`config.mk`:
```
export PLATFORM = ihp-sg13g2
export DESIGN_NAME = sipo_loader
export DESIGN_NICKNAME = d
export VERILOG_FILES = /design/src/rtl/sipo_loader.sv
export SDC_FILE = /design/constraint.sdc
export NUM_CORES = 1
export LEC_CHECK = 0
export BUFFER_PORTS_ARGS = -buffer_cell sg13g2_buf_2
export CAP_MARGIN = 5
export CORE_AREA = 18 18 81 84
export DETAILED_ROUTE_END_ITERATION = 12
export DIE_AREA = 0 0 99 102
export PLACE_DENSITY = 0.74
export SKIP_CTS_REPAIR_TIMING = 1
export SLEW_MARGIN = 20
export SYNTH_ARGS = -nofsm -noshare
export SYNTH_HDL_FRONTEND = slang
export SYNTH_SLANG_ARGS = --single-unit
export TNS_END_PERCENT = 100
```
`constraint.sdc`:
```
create_clock -name CLK -period 1.05 [get_ports CLK]
set_clock_uncertainty 0.1 [all_clocks]
set_input_delay 0.0525 -clock CLK [delete_from_list [all_inputs] [get_ports CLK]]
set_output_delay 0.0525 -clock CLK [all_outputs]
set_load 0.01 [all_outputs]
```
`src/rtl/sipo_loader.sv`:
```
// rtl/sipo_loader.sv - framed MSB-first serial-to-parallel word assembler with load strobe
//
// Ports:
//   CLK      system clock, all state changes on the rising edge
//   RST      synchronous active-low reset
//   SIN      serial data bit, sampled when SVALID=1 and FRAME=1
//   SVALID   SIN carries a valid bit this cycle
//   FRAME    high for the duration of a word transfer
//   CLR_ERR  clears the sticky ERR flag
//   DOUT     last completed word (drives downstream register DATA)
//   LOAD     one-cycle strobe when DOUT updates (drives register ENA)
//   BIT_CNT  bits accepted in the current word, 0..WIDTH-1
//   ERR      sticky flag: a partial word was aborted by FRAME dropping

module sipo_loader #(
    parameter int WIDTH = 8,
    parameter int CW    = 4
) (
    input  logic             CLK,
    input  logic             RST,
    input  logic             SIN,
    input  logic             SVALID,
    input  logic             FRAME,
    input  logic             CLR_ERR,
    output logic [WIDTH-1:0] DOUT,
    output logic             LOAD,
    output logic [CW-1:0]    BIT_CNT,
    output logic             ERR
);

    typedef enum logic {
        IDLE  = 1'b0,
        SHIFT = 1'b1
    } state_t;

    state_t           state;
    logic [WIDTH-1:0] sr;

    wire              accept  = FRAME && SVALID;
    wire [WIDTH-1:0]  sr_next = {sr[WIDTH-2:0], SIN};

    always_ff @(posedge CLK) begin
        if (!RST) begin
            state   <= IDLE;
            sr      <= '0;
            DOUT    <= '0;
            LOAD    <= 1'b0;
            BIT_CNT <= '0;
            ERR     <= 1'b0;
        end else begin
            LOAD <= 1'b0;
            // Clear first so an abort on the same edge overrides it.
            if (CLR_ERR) begin
                ERR <= 1'b0;
            end
            case (state)
                IDLE: begin
                    // FRAME low or no valid bit while idle is not an error.
                    if (accept) begin
                        sr      <= sr_next;
                        BIT_CNT <= CW'(1);
                        state   <= SHIFT;
                    end
                end
                SHIFT: begin
                    if (!FRAME) begin
                        // Partial word aborted: drop it, keep DOUT.
                        BIT_CNT <= '0;
                        state   <= IDLE;
                        ERR     <= 1'b1;
                    end else if (SVALID) begin
                        if (BIT_CNT == CW'(WIDTH - 1)) begin
                            // Last bit: publish the word; a bit arriving next
                            // cycle already starts the following word.
                            sr      <= sr_next;
                            DOUT    <= sr_next;
                            LOAD    <= 1'b1;
                            BIT_CNT <= '0;
                            state   <= IDLE;
                        end else begin
                            sr      <= sr_next;
                            BIT_CNT <= BIT_CNT + CW'(1);
                        end
                    end
                end
                default: begin
                    state   <= IDLE;
                    BIT_CNT <= '0;
                end
            endcase
        end
    end

endmodule
```
==> impl_metrics.env <==
export IMPL_cts_htree_levels=2
export IMPL_syn_cell_area_um2=1830
export IMPL_die_area_um2=10100
export IMPL_dpl_hpwl_um=2230
export IMPL_cts_buffer_depth=2
export IMPL_yosysTopAreaCellShare_pct=59.0
export IMPL_crit_fanout=8
export IMPL_yosys_most_used_dff="dfrbpq_1"
export IMPL_gp_congestion=0.508
export IMPL_outcome="finished clean"
export IMPL_vdd_drop_max_mv=3.79
export IMPL_wl_per_cell_um=17.9
export IMPL_syn2layout_area_growth_pct=34.2
export IMPL_yosys_top_cells_area="dfrbpq_1, a21oi_1, nand2_1, nand3_1, nand2b_1"
export IMPL_row_count=17
export IMPL_worstSetupPathType="reg -> reg"
export IMPL_rsz0062_at_grt="true"
export IMPL_cts_buffers=5
export IMPL_synth_top_area_cell="dfrbpq_1"
export IMPL_vias=858
export IMPL_start_util_pct=45.5
export IMPL_max_cap_violations=0
export IMPL_setup_ws_ns=0.0128
export IMPL_post_route_drc_count=0
export IMPL_timing_final_crit_share_pct=98.8
export IMPL_hold_path_class="in -> reg"
export IMPL_dp_worst_setup_slack_ns=0.0500
export IMPL_cts_tree="built"
export IMPL_dieHeight_um=102
export IMPL_ant_nets=0
export IMPL_antenna_found_initial=0
export IMPL_fill_cells=214
export IMPL_io_pins=20
export IMPL_dr_pass1_iters=4
export IMPL_grt_pass1_wl_um=4770
export IMPL_required_ns=1.03
export IMPL_ys_seq_area_share_pct=59.0
export IMPL_ys_warn_count=1
export IMPL_first_global_vias=827
export IMPL_gr_total_overflow=0
export IMPL_tightest_slew_ns=0.201
export IMPL_synth_cell_types=18
export IMPL_antenna_diode_count=0
export IMPL_p_leak_nw=110
export IMPL_power_w=0.00149
export IMPL_r2r_slack_ns=0.01
export IMPL_layout_drive_gt1_share_pct=23.4
export IMPL_vias_per_cell=5.02
export IMPL_drt_iter0_markers=64
export IMPL_die_w_um=99
export IMPL_critPathCaptureType="flip-flop"
export IMPL_finalNetCount=176
export IMPL_synth_most_common_cell="dfrbpq_1"
export IMPL_insertion_delay_ns=0.20
export IMPL_io_buffers=19
export IMPL_syn_instance_count=107
export IMPL_r2r_cells=5
export IMPL_numClockSinks=22
export IMPL_utilization_pct=61.1
export IMPL_tap_cells=0
export IMPL_grt_max_degree=9
export IMPL_arrival_ns=1.01
export IMPL_hold_ws_ns=0.0384
export IMPL_hold_depth=4
export IMPL_slew_viol_final=0
export IMPL_drv_fanout=0
export IMPL_cts_clk_slew_worst_paths_ns=0.07
export IMPL_track_usage_pct=4.42
export IMPL_postSynthAreaPerCell_um2=17.1
export IMPL_max_freq_mhz=964
export IMPL_start_kind="flip-flop"
export IMPL_drt_wl_total_um=3060
export IMPL_maxSlewHeadroom_pct=92.0
export IMPL_powerDensity_nw_per_um2=610
export IMPL_synth_seq_cells=22
export IMPL_core_area_um2=4010
export IMPL_finalHoldViolCount=0
export IMPL_cts_root_buf="buf_2"
export IMPL_synth_commonest_cells="dfrbpq_1, a21oi_1, nand2_1"
export IMPL_min_period_ns=1.04
export IMPL_setup_violations=0
export IMPL_tns_ns=0
-- through the flow --
| stage | area [um^2] | std cells |
|---|---|---|
| 3_5_place_dp | 2200 | 154 |
| 2_1_floorplan | 1980 | 128 |
| 5_1_grt | 2450 | 171 |
| 6_report | 2450 | 171 |
| 3_3_place_gp | 2200 | 154 |
| 4_1_cts | 2260 | 162 |
-- flip-flops by register name, summed over array words and instances (netlist names) --
register and cells:
LOAD 1, sr 7, ERR 1, state 1, BIT_CNT 4, DOUT 8
-- critical path, stage by stage (launching register included) --
cell and delay, ns:
dfrbpq_2 0.20, nand4_1 0.15, nor3_2 0.20, buf_8 0.14
nand2b_1 0.08, a21oi_2 0.05
-- power by group --
group,internal (W),switching [W],total [W]
Combinational,0.0000310,0.0000457,0.0000768
Clock,0.000111,0.000168,0.000279
Sequential,0.00114,0.00000278,0.00114
Total,0.00128,0.000216,0.00149
-- worst paths after layout --
| path | start | endpoint |
|---|---|---|
| worst max-delay path | BIT_CNT[0] | DOUT[6] |
| worst min-delay path | FRAME | BIT_CNT[2] |
| worst max register to register | BIT_CNT[0] | DOUT[6] |
| worst min register to register | DOUT[5] | DOUT[5] |
-- cells in the final DEF, fill, tap and decap left out --
master	instances
nand3_1	10
nand2_1	12
nand2_2	7
and2_1	3
tiehi	22
dlygate4sd3_1	7
a21oi_1	17
dfrbpq_1	18
nor4_1	2
buf_2	24
nand4_1	3
a221oi_1	1
nand2b_1	9
nor3_1	3
nor3_2	1
dfrbpq_2	4
nor2_1	4
inv_1	6
buf_8	2
a21oi_2	2
buf_1	12
o21ai_1	2
-- layer usage --
layer	wire, um	part of all wire [%]	track usage [%]	up-vias
Metal1	-	-	-	488
Metal5	0	0	0	-
Metal4	51	1.7	0	0
Metal3	1200	39	6.87	11
Metal2	1810	59	11.2	359
-- area by class of cell --
class                           count  area, um^2  area share (%)
Clock buffer                        6        52.6            2.15
Multi-Input combinational cell     76         706            28.8
Inverter                            4        21.8           0.889
Sequential cell                    22        1090            44.3
Clock inverter                      2        10.9           0.444
Tie cell                           22         160            6.52
Timing Repair Buffer               39         414            16.9
-- kinds of logic (layout without fill, tap and decap cells) --
kind of cell	Yosys count	count (layout)	synth area share (%)
and+or+nand+nor	54	54	25.6
AOI/OAI and AO/OA	22	22	11.2
other	1	22	0.398
buffers and inverters	8	51	3.68
DFF	22	22	59.0
Note: power is estimated with default switching activity, not from simulation.
